==> config.mk <==
export PLATFORM = ihp-sg13g2
export DESIGN_NAME = aes_key_sched_ctrl_flat
export DESIGN_NICKNAME = d
export VERILOG_FILES = /design/src/rtl/aes_pkg.sv /design/src/rtl/aes_key_sched_ctrl_if.sv /design/src/rtl/aes_rk_regfile.sv /design/src/rtl/aes_key_sched_ctrl.sv /design/src/flat_wrapper.sv
export SDC_FILE = /design/constraint.sdc
export NUM_CORES = 2
export LEC_CHECK = 0
export BUFFER_PORTS_ARGS = -buffer_cell sg13g2_buf_2
export CORE_UTILIZATION = 50
export DETAILED_ROUTE_END_ITERATION = 12
export PLACE_DENSITY = 0.73
export SLEW_MARGIN = 20
export SYNTH_ARGS = -nofsm -noshare
export SYNTH_HDL_FRONTEND = slang
export SYNTH_SLANG_ARGS = --single-unit
==> constraint.sdc <==
create_clock -name clk -period 1.15 [get_ports clk]
set_input_delay 0.23 -clock clk [delete_from_list [all_inputs] [get_ports clk]]
set_output_delay 0.23 -clock clk [all_outputs]
set_load 0.02 [all_outputs]
==> src/rtl/aes_pkg.sv <==
// aes_pkg: shared round count, AES round-constant table and controller state type.
//   NUM_ROUNDS - expansion rounds per AES-128 schedule
//   NUM_KEYS   - stored round keys (round 0 plus one per round)
//   RCON       - round constants, indexed by round number 1..10 (other slots 0)
//   state_t    - controller FSM states
package aes_pkg;
   localparam int NUM_ROUNDS = 10;
   localparam int NUM_KEYS = NUM_ROUNDS + 1;
   localparam logic [7:0] RCON [0:15] = '{
      8'h00, 8'h01, 8'h02, 8'h04, 8'h08, 8'h10, 8'h20, 8'h40,
      8'h80, 8'h1b, 8'h36, 8'h00, 8'h00, 8'h00, 8'h00, 8'h00
   };
   typedef enum logic [1:0] {IDLE, ISSUE, WAIT, DONE} state_t;
endpackage

==> src/rtl/aes_key_sched_ctrl_if.sv <==
// aes_key_sched_ctrl_if: bundle of key intake, engine handshake, round-key read and status signals.
//   master - environment side (offers keys, acts as engine, issues reads)
//   slave  - controller side
interface aes_key_sched_ctrl_if;
   logic         key_valid;
   logic [127:0] key;
   logic         key_ready;
   logic         exp_in_valid;
   logic [127:0] exp_key;
   logic [7:0]   exp_rcon;
   logic         exp_out_valid;
   logic [127:0] exp_round_key;
   logic         rk_rd_en;
   logic [3:0]   rk_rd_idx;
   logic         rk_rd_valid;
   logic [127:0] rk_rd_data;
   logic         rk_rd_err;
   logic         sched_done;
   logic         sched_err;
   modport master (
      output key_valid, key, exp_out_valid, exp_round_key, rk_rd_en, rk_rd_idx,
      input  key_ready, exp_in_valid, exp_key, exp_rcon, rk_rd_valid, rk_rd_data,
             rk_rd_err, sched_done, sched_err
   );
   modport slave (
      input  key_valid, key, exp_out_valid, exp_round_key, rk_rd_en, rk_rd_idx,
      output key_ready, exp_in_valid, exp_key, exp_rcon, rk_rd_valid, rk_rd_data,
             rk_rd_err, sched_done, sched_err
   );
endinterface

==> src/rtl/aes_rk_regfile.sv <==
// aes_rk_regfile: 11x128 round-key storage, one write port, one registered read port.
//   clk, reset_n      - clock, asynchronous active-low reset (read register only)
//   wr_en_i/idx/data  - write port, entry updated at the clock edge
//   rd_en_i/rd_idx_i  - read request, index must be 0..10
//   rd_data_o         - read data, one cycle after the request; a same-cycle
//                       write to the same entry returns the old contents
module aes_rk_regfile
   import aes_pkg::*;
(
   input  logic         clk,
   input  logic         reset_n,
   input  logic         wr_en_i,
   input  logic [3:0]   wr_idx_i,
   input  logic [127:0] wr_data_i,
   input  logic         rd_en_i,
   input  logic [3:0]   rd_idx_i,
   output logic [127:0] rd_data_o
);
   logic [127:0] mem_q [NUM_KEYS];
   logic [127:0] rd_data_q;
   always_ff @(posedge clk) begin
      if (wr_en_i) mem_q[wr_idx_i] <= wr_data_i;
   end
   always_ff @(posedge clk or negedge reset_n) begin
      if (!reset_n) rd_data_q <= '0;
      else if (rd_en_i) rd_data_q <= mem_q[rd_idx_i];
   end
   assign rd_data_o = rd_data_q;
endmodule

==> src/rtl/aes_key_sched_ctrl.sv <==
// aes_key_sched_ctrl: drives an external AES-128 expansion engine through ten rounds and serves the round keys.
//   clk     - rising-edge clock
//   reset_n - asynchronous active-low reset
//   bus     - slave side of aes_key_sched_ctrl_if: key intake (key_valid/key/key_ready),
//             engine request (exp_in_valid/exp_key/exp_rcon) and result (exp_out_valid/
//             exp_round_key), round-key read (rk_rd_*), status (sched_done/sched_err)
// Build option KEY_SCHED_WATCHDOG_EN: per-round engine timeout of TIMEOUT_CYCLES
// WAIT cycles, which sets the sticky sched_err and returns to IDLE.
module aes_key_sched_ctrl
   import aes_pkg::*;
#(
   parameter int TIMEOUT_CYCLES = 16
) (
   input logic                 clk,
   input logic                 reset_n,
   aes_key_sched_ctrl_if.slave bus
);
   localparam logic [3:0] LAST = 4'(NUM_ROUNDS);
   state_t       state_q, state_d;
   logic [3:0]   round_q, round_d;
   logic [127:0] prev_q, prev_d;
   logic         rd_valid_q, rd_valid_d, rd_err_q, rd_err_d, rd_show_q, rd_show_d;
   logic         busy, accept, timeout, in_range, readable, collide;
   logic         wr_en;
   logic [3:0]   wr_idx;
   logic [127:0] wr_data, rf_data;
   assign busy = state_q == ISSUE || state_q == WAIT;
   assign accept = !busy && bus.key_valid;
   always_comb begin
      state_d = state_q;
      round_d = round_q;
      prev_d  = prev_q;
      wr_en   = 1'b0;
      wr_idx  = round_q;
      wr_data = bus.exp_round_key;
      case (state_q)
         IDLE, DONE: if (accept) begin
            state_d = ISSUE;
            round_d = 4'd1;
            prev_d  = bus.key;
            wr_en   = 1'b1;
            wr_idx  = '0;
            wr_data = bus.key;
         end
         ISSUE: state_d = WAIT;
         WAIT: if (bus.exp_out_valid) begin
            wr_en   = 1'b1;
            prev_d  = bus.exp_round_key;
            state_d = (round_q == LAST) ? DONE : ISSUE;
            round_d = (round_q == LAST) ? round_q : round_q + 4'd1;
         end else if (timeout) begin
            state_d = IDLE;
            round_d = '0;
         end
         default: state_d = IDLE;
      endcase
   end
   // Entries below the current round are final; everything is final in DONE.
   // A read that collides with the write of its own entry sees the old contents
   // but is still flagged as an error because the entry is not yet valid.
   assign in_range   = bus.rk_rd_idx <= LAST;
   assign readable   = in_range && (state_q == DONE || (busy && bus.rk_rd_idx < round_q));
   assign collide    = wr_en && bus.rk_rd_idx == wr_idx && !readable;
   assign rd_valid_d = bus.rk_rd_en && readable;
   assign rd_err_d   = bus.rk_rd_en && !readable;
   assign rd_show_d  = bus.rk_rd_en && (readable || collide);
   always_ff @(posedge clk or negedge reset_n) begin
      if (!reset_n) begin
         state_q    <= IDLE;
         round_q    <= '0;
         prev_q     <= '0;
         rd_valid_q <= 1'b0;
         rd_err_q   <= 1'b0;
         rd_show_q  <= 1'b0;
      end else begin
         state_q    <= state_d;
         round_q    <= round_d;
         prev_q     <= prev_d;
         rd_valid_q <= rd_valid_d;
         rd_err_q   <= rd_err_d;
         rd_show_q  <= rd_show_d;
      end
   end
   aes_rk_regfile u_rf (
      .clk       (clk),
      .reset_n   (reset_n),
      .wr_en_i   (wr_en),
      .wr_idx_i  (wr_idx),
      .wr_data_i (wr_data),
      .rd_en_i   (bus.rk_rd_en && in_range),
      .rd_idx_i  (bus.rk_rd_idx),
      .rd_data_o (rf_data)
   );
`ifdef KEY_SCHED_WATCHDOG_EN
   localparam int WDW = $clog2(TIMEOUT_CYCLES + 1);
   logic [WDW-1:0] wd_q, wd_d;
   logic           err_q, err_d;
   assign wd_d    = (state_q == WAIT) ? wd_q + 1'b1 : '0;
   assign timeout = state_q == WAIT && wd_q == WDW'(TIMEOUT_CYCLES - 1);
   assign err_d   = !accept && (err_q || (timeout && !bus.exp_out_valid));
   always_ff @(posedge clk or negedge reset_n) begin
      if (!reset_n) begin
         wd_q  <= '0;
         err_q <= 1'b0;
      end else begin
         wd_q  <= wd_d;
         err_q <= err_d;
      end
   end
   assign bus.sched_err = err_q;
`else
   logic unused_tmo;
   assign unused_tmo    = TIMEOUT_CYCLES[0];
   assign timeout       = 1'b0;
   assign bus.sched_err = 1'b0;
`endif
   assign bus.key_ready    = !busy;
   assign bus.exp_in_valid = state_q == ISSUE;
   assign bus.exp_key      = (state_q == ISSUE) ? prev_q : '0;
   assign bus.exp_rcon     = (state_q == ISSUE) ? RCON[round_q] : '0;
   assign bus.rk_rd_valid  = rd_valid_q;
   assign bus.rk_rd_err    = rd_err_q;
   assign bus.rk_rd_data   = rd_show_q ? rf_data : '0;
   assign bus.sched_done   = state_q == DONE;
endmodule
==> src/flat_wrapper.sv <==
// flat-port wrapper written by rule: the top's interface ports become plain ports
module aes_key_sched_ctrl_flat import aes_pkg::*;
#(
   parameter int TIMEOUT_CYCLES = 16
)
  (clk, reset_n, bus_key_valid, bus_key, bus_exp_out_valid, bus_exp_round_key, bus_rk_rd_en, bus_rk_rd_idx, bus_key_ready, bus_exp_in_valid, bus_exp_key, bus_exp_rcon, bus_rk_rd_valid, bus_rk_rd_data, bus_rk_rd_err, bus_sched_done, bus_sched_err);
  aes_key_sched_ctrl_if bus_i ();
  input logic clk;
  input logic reset_n;
  input wire logic [$bits(bus_i.key_valid)-1:0] bus_key_valid;
  input wire logic [$bits(bus_i.key)-1:0] bus_key;
  input wire logic [$bits(bus_i.exp_out_valid)-1:0] bus_exp_out_valid;
  input wire logic [$bits(bus_i.exp_round_key)-1:0] bus_exp_round_key;
  input wire logic [$bits(bus_i.rk_rd_en)-1:0] bus_rk_rd_en;
  input wire logic [$bits(bus_i.rk_rd_idx)-1:0] bus_rk_rd_idx;
  output wire logic [$bits(bus_i.key_ready)-1:0] bus_key_ready;
  output wire logic [$bits(bus_i.exp_in_valid)-1:0] bus_exp_in_valid;
  output wire logic [$bits(bus_i.exp_key)-1:0] bus_exp_key;
  output wire logic [$bits(bus_i.exp_rcon)-1:0] bus_exp_rcon;
  output wire logic [$bits(bus_i.rk_rd_valid)-1:0] bus_rk_rd_valid;
  output wire logic [$bits(bus_i.rk_rd_data)-1:0] bus_rk_rd_data;
  output wire logic [$bits(bus_i.rk_rd_err)-1:0] bus_rk_rd_err;
  output wire logic [$bits(bus_i.sched_done)-1:0] bus_sched_done;
  output wire logic [$bits(bus_i.sched_err)-1:0] bus_sched_err;
  assign bus_i.key_valid = bus_key_valid;
  assign bus_i.key = bus_key;
  assign bus_i.exp_out_valid = bus_exp_out_valid;
  assign bus_i.exp_round_key = bus_exp_round_key;
  assign bus_i.rk_rd_en = bus_rk_rd_en;
  assign bus_i.rk_rd_idx = bus_rk_rd_idx;
  assign bus_key_ready = bus_i.key_ready;
  assign bus_exp_in_valid = bus_i.exp_in_valid;
  assign bus_exp_key = bus_i.exp_key;
  assign bus_exp_rcon = bus_i.exp_rcon;
  assign bus_rk_rd_valid = bus_i.rk_rd_valid;
  assign bus_rk_rd_data = bus_i.rk_rd_data;
  assign bus_rk_rd_err = bus_i.rk_rd_err;
  assign bus_sched_done = bus_i.sched_done;
  assign bus_sched_err = bus_i.sched_err;
  aes_key_sched_ctrl #(.TIMEOUT_CYCLES(TIMEOUT_CYCLES)) u_core (.clk(clk), .reset_n(reset_n), .bus(bus_i));
endmodule
## Yosys cells after proc, flatten, opt, wreduce, memory -nomap -nowiden

Memory sizes are Yosys's and may differ from the RTL's. A register that Yosys moved wholly into a read port is not among the register bits.
Cells that the tools add are included.
Widths: inputs -> output; s select.

- Flip-flop bits (word level): 137
- Latch bits: 0
- Bits in writable memories: 1408
- Bits in read-only memories: 128
- Bits of input ports: 265
- Output and inout port bits: 270
- Word-level logic and storage cells: 67
- Memories kept: 2

- $add $sub $neg: 1
- Multiply operators: 0
- Divide/modulo/power cells: 0
- $lt $le $gt $ge: 3
- Equality and inequality tests: 8
- Shift operators: 0
- Mux-type cells: 25
- Bitwise gates (word level): 1
- Reduce and logical (&&, ||, !) cells: 21

Memory list:

| name | depth | width | rd ports | clocked after memory_dff | wr ports | line | RTL |
|---|---|---|---|---|---|---|---|
| u_core.u_rf.mem_q | 11 | 128 | 1 | 1 | 1 | aes_rk_regfile.sv:19 | `logic [127:0] mem_q [NUM_KEYS];` |
| (name not given) | 16 | 8 | 1 | 0 | 0 | aes_key_sched_ctrl.sv:120 | `assign bus.exp_rcon = (state_q == ISSUE) ? RCON[round_q] : '0;` |

Operators with widths:

| kind | count |
|---|---|
| $mux 128 | 6 |
| $pmux 128 s2 | 1 |
| $mux 8 | 3 |
| $mux 4 | 5 |
| $logic_and 1x1->1 | 9 |
| $pmux 4 s2 | 1 |
| $mux 2 | 3 |
| $pmux 2 s3 | 1 |
| $ge 5x5->1 const B | 1 |
| $not 4->5 | 1 |
| $add 4x1->4 const B | 1 |
| $eq 2x2->1 const B | 2 |
| $eq 4x4->1 | 1 |
| $eq 4x4->1 const B | 1 |
| $le 4x4->1 const B | 1 |
| $lt 4x4->1 | 1 |
| $mux 1 | 4 |
| $ne 2x2->1 const B | 2 |
| $reduce_and 4->1 | 1 |
| $logic_not 1->1 | 3 |
| $logic_or 1x1->1 | 3 |
| $reduce_and 3->1 | 1 |
| $eq 2x1->1 const B | 1 |
| $logic_not 2->1 | 1 |
| 5 further kinds | 5 |

## Depth between registers and ports, before layout

- Depth in word-level cells: 11
- Depth in mapped cells: 12
- Depth with buffers taken out: 5

## By module

A second synthesis with hierarchy kept.

- Cells, all modules: 6499
- Area, all modules: 150501.3 um2

Modules (own cells, without submodules):

| module | instances | cells each | area an instance (um2) | seq. area each (um2) |
|---|---|---|---|---|
| aes_rk_regfile | 1 | 5554 | 132642.3 | 75246.8 |
| aes_key_sched_ctrl | 1 | 945 | 17859.0 | 6711.5 |

## Worst setup path after synthesis

Ideal clock, no wire load.

- Path kind: input port to flip-flop
- Start point: in bus_rk_rd_idx[2]
- End point: reg u_core.u_rf.rd_data_q[30], in the netlist u_core.u_rf.rd_data_o[30] (read register of u_core.u_rf.mem_q)
- Library setup time: 0.127 ns
- Data arrival time: 1.118 ns
- Required time: 1.023 ns
- Path slack: -0.096 ns
- Cell stages on the path: 6
- Cells stage by stage: buf_2 -> buf_2 -> buf_2 -> mux4_1 -> a221oi_1 -> a22oi_1

- Cells in the longest elaborated chain, start to end: 2

Ends and longest elaborated chain:

| element | line | RTL |
|---|---|---|
| from (decl) | flat_wrapper.sv:15 | `input wire logic [$bits(bus_i.rk_rd_idx)-1:0] bus_rk_rd_idx;` |
| $le 4x4->1 | aes_key_sched_ctrl.sv:61 | `assign in_range = bus.rk_rd_idx <= LAST;` |
| $logic_and 1x1->1 | aes_key_sched_ctrl.sv:90 | `.rd_en_i (bus.rk_rd_en && in_range),` |
| to (decl) | aes_rk_regfile.sv:20 | `logic [127:0] rd_data_q;` |

Parallel ways exist; a longest one is shown, timed or not.
A chain may end at the register's enable or synchronous reset.

## Worst setup path after layout

- Start point: reg u_core.state_q[0]
- End point: out bus_exp_key[120]

- Cells in the longest elaborated chain, start to end: 2

Ends and longest elaborated chain:

| element | line | RTL |
|---|---|---|
| from (decl) | aes_key_sched_ctrl.sv:19 | `state_t state_q, state_d;` |
| from (signal assigned) | aes_key_sched_ctrl.sv:76 | `state_q <= state_d;` |
| $eq 2x1->1 | aes_key_sched_ctrl.sv:119 | `assign bus.exp_key = (state_q == ISSUE) ? prev_q : '0;` |
| $mux 128 | aes_key_sched_ctrl.sv:119 |  |
| to (decl) | flat_wrapper.sv:18 | `output wire logic [$bits(bus_i.exp_key)-1:0] bus_exp_key;` |

Every way passes these cells.

==> results.md <==
- Buffers and inverters on the worst path: 7
- Syn Inst Count: 7,794
- CP Data Required Time: between 0.9 and 1 ns
- Max Cap Viol: 0
- Hold Slack: ~0.12 ns
- Root Driver: sg13g2_buf_16
- Inst Count DP: about 11,000
- Post-Place Worst Slack: -1.09 ns
- Drt first-iter violations: 4,533
- Y dimension of the die: ~600 um
- Relative area change from synthesis to final layout: 33.5%
- Area of the die: 341,000 um^2
- GR Metal2 Demand/Resource: 0.330
- Pin slew with the least headroom to its limit: 0.345 ns
- Count of unique library cells instantiated by Yosys: 39
- Pins over their fanout limit: 1
- Number of warnings reported in the yosys synthesis log: 1
- Detailed-route DRC error count: 0
- Most common library cell in the layout ignoring fill and taps: sg13g2_dfrbpq_1
- Ratio of routed vias to standard cells: roughly 6.1
- DPL Wire Length: 267,000 um
- Power per cell area: 1110 nW/um^2
- Largest net degree at the start of global routing: 17
- Nature of the critical path endpoint: primary output
- CP max FO: 8
- Worst setup margin: -0.518 ns
- Busiest grt layer: Metal2
- Number of detailed-route iterations in the first pass: 5
- Input/output buffers: between 500 and 600
- Placement row count: 144
- Violated checks: fanout limit, setup timing
- Leakage dissipation: 8120 nW
- Critical path's top delay family: buffers and inverters
- Wire length of the first global-routing pass: 534,000 um
- R2R Path Start: u_core.state_q[0]$_DFFE_PN0P_
- Effective utilization at floorplan: 0.504
- Clk buf depth: 4
- Post-Route Skew: around 0.015 ns
- Footprint of the multi-input gates: 56,100 um^2
- Area used by sequential logic in the layout: 82,000 um^2
- Routed vias: 69,042
- Worst max-slew margin expressed relative to the limit: 0.862
- Reg-to-reg critical path endpoint: u_core.u_rf.mem_q[5][53]$_DFFE_PP_
- Total design power: approximately 220 mW
- Cell repeated most along the worst path: sg13g2_buf_8
- Post-Place Cell Area: 180,000 um^2
- Critical path data arrival time: 1.44 ns
- Synthesized area: between 150,000 and 200,000 um^2
- Total count of max-transition violations in the final report: 0
- Fraction of the cycle the final worst path needs: 1.45
- Count of nets after finishing: ~12,000
- GR Layer Usage Metal3: 0.201
- Via count of the first global-routing pass: between 60,000 and 70,000
- Commonest non-fill, non-tap cells in the layout: sg13g2_dfrbpq_1 (1,667), sg13g2_tiehi (1,408), sg13g2_nor2_1 (1,102)
- Outcome: complete, but fails checks
- Total stage count of the critical path: 9
- Metal4 routing resource usage after global routing: 0.00807
- Post-route cell area: 201,000 um^2
- TritonCTS clock tree: done
- H-tree levels: 5
- Number of hold violations in the final report: 0
- Number of buffers inserted during clock tree synthesis: between 200 and 300
- Launching instance or port of the critical path: u_core.state_q[0]$_DFFE_PN0P_
- Core Region: 298,000 um^2
- Max Clk Rate: between 0.5 and 0.6 GHz
- Critical Path Slowest Stage Cell: sg13g2_dfrbpq_1
- Register-to-register path setup slack: -0.50 ns
- Initial antenna violation count: 4
- I/O Pins: 535
- Filler-free cell count of the finished design: 11,297
- Tap cells: 0
- Number of register bits inferred by synthesis: roughly 1,700
- Critical Path Max Stage Delay: ~0.17 ns
- Worst setup path end: bus_exp_key[120]
- Unrepaired setup endpoints after global routing: true
- Max rail drop VDD: approximately 30 mV
- Mean post-synth cell area: 19.3 um^2
- Antenna viol nets, final: 0
- WS Path Type: register to primary output
- RePlAce Congestion: 0.563
- Final setup violation count: 1,826
- Global-route usage over all layers: 0.132
- Fill cell total of the finished layout: 12,832
- Clk Latency, worst-skew pair: ~0.46 ns
- Fraction of layout instances using a drive strength above 1: 0.251
- Chip width: between 500 and 600 um
- Overflow after GRT: 0
- Clock transition at path regs: around 0.030 ns
- Drt wl/cell: 32.3 um
- Sequence of cells on the critical path: buf_2 > nand2b_2 > buf_8 > inv_8 > buf_8 > buf_16 > buf_2 > and2_1 > buf_8
- Nature of the critical path startpoint: register
- Shortest clock period the worst path allows after layout: 1.67 ns
- Count of clock tree sinks: 1,673
- Sequential area share after synthesis: 0.545
- Total wire length after detailed routing: 365,000 um
- Class of the most critical hold timing path: primary input to register
- Number of cells traversed by the worst register-to-register path: 13
## kinds of logic (layout without fill, tap and decap cells)
family | count (synthesis) | in the layout | synth area share
compound gates | 2295 | 2295 | 0.168
buf+inv | 842 | 2936 | 0.0839
other cells | 2 | 1411 | 0.0000965
flops | 1673 | 1673 | 0.545
mux | 276 | 276 | 0.0631
simple gates | 2705 | 2705 | 0.140
xor+xnor | 1 | 1 | 0.0000965
## what timing repair did
item,4_1_cts,5_1_grt
cloned,0,0
endpoints found under the setup margin,1817,1872
hold buffers,253,0
gates resized for setup,131,252
hold endpoints to repair,316,0
pin swaps,23,56
setup buffers,48,76
## worst register-to-register path, delay by kind of cell, from the launching register on
family | cells | stage delay (ns)
buffers and inverters | 8 | 0.87
AND/OR/NAND/NOR | 4 | 0.38
AO/OA/AOI/OAI | 1 | 0.09
flip-flops | 1 | 0.17
## routing by layer
layer | routed length, um | part of all wire | vias up
Metal1 | - | - | 33864
Metal3 | 151000 | 0.41 | 2466
Metal4 | 19600 | 0.054 | 19
Metal2 | 194000 | 0.53 | 32693
Metal5 | 239 | 0.00065 | -
## synthesized netlist by cell type (all sizes together)
library cell	number	area [um^2]
buf	798	12400
or2	1	9.07
nor2	1115	8110
or3	1	12.7
inv	44	247
mux2	51	925
nand2b	6	59.9
and2	625	5670
nand4	2	21.8
nand3b	1	12.7
a21o	1	12.7
a21oi	1460	16900
nand3	103	934
nor2b	8	83.5
tielo	1	7.26
xnor2	1	14.5
mux4	225	8570
nor4	6	87.1
o21ai	672	6100
nor3	7	78.0
a22oi	52	564
dfrbpq	1673	82000
tiehi	1	7.26
a221oi	110	1600
nand2	829	6020
and3	1	12.7
## layout make-up
| type | instances | area share |
|---|---|---|
| Inverter | 44 | 0.00133 |
| Antenna cell | 2 | 0.0000542 |
| Timing Repair Buffer | 2617 | 0.198 |
| Clock buffer | 274 | 0.0619 |
| Multi-Input combinational cell | 5277 | 0.279 |
| Sequential cell | 1673 | 0.408 |
| Tie cell | 1409 | 0.0509 |
| Clock inverter | 1 | 0.0000271 |
## flip-flops by register name, indices dropped and copies added, names as in the netlist
register and flops:
u_core.u_rf.mem_q 1408, u_core.prev_q 128, u_core.u_rf.rd_data_o 128, u_core.round_q 4, u_core.state_q 2, u_core.bus.rk_rd_err 1
u_core.bus.rk_rd_valid 1, u_core.rd_show_q 1
## power by group
part / internal [mW] / switching, mW
Combinational: 28.8 / 28.9
Sequential: 106 / 7.46
Clock: 34.6 / 17.9
## how the worst min path moves through the flow
stage | startpoint | end | slack (ns) | depth (start not counted)
2_1_floorplan | u_core.prev_q[114]$_DFFE_PN0P_ | u_core.prev_q[114]$_DFFE_PN0P_ | 0.26 | 2
3_3_place_gp | u_core.u_rf.mem_q[10][24]$_DFFE_PP_ | u_core.u_rf.mem_q[10][24]$_DFFE_PP_ | 0.27 | 2
3_5_place_dp | u_core.u_rf.mem_q[10][15]$_DFFE_PP_ | u_core.u_rf.mem_q[10][15]$_DFFE_PP_ | 0.27 | 2
4_1_cts | bus_exp_round_key[125] | u_core.u_rf.mem_q[1][125]$_DFFE_PP_ | 0.001 | 4
5_1_grt | bus_exp_round_key[125] | u_core.u_rf.mem_q[1][125]$_DFFE_PP_ | 0.02 | 4
6_report | bus_exp_round_key[125] | u_core.u_rf.mem_q[1][125]$_DFFE_PP_ | 0.12 | 4
## metrics by stage
step | utilization | setup TNS [ns]
after floorplan | - | -33.30
after global placement | 0.602 | -530.73
after detailed placement | 0.602 | -603.18
after CTS | 0.663 | -642.57
after global routing | 0.673 | -872.88
final | 0.673 | -635.53
Note: power is estimated with default switching activity, not from simulation.
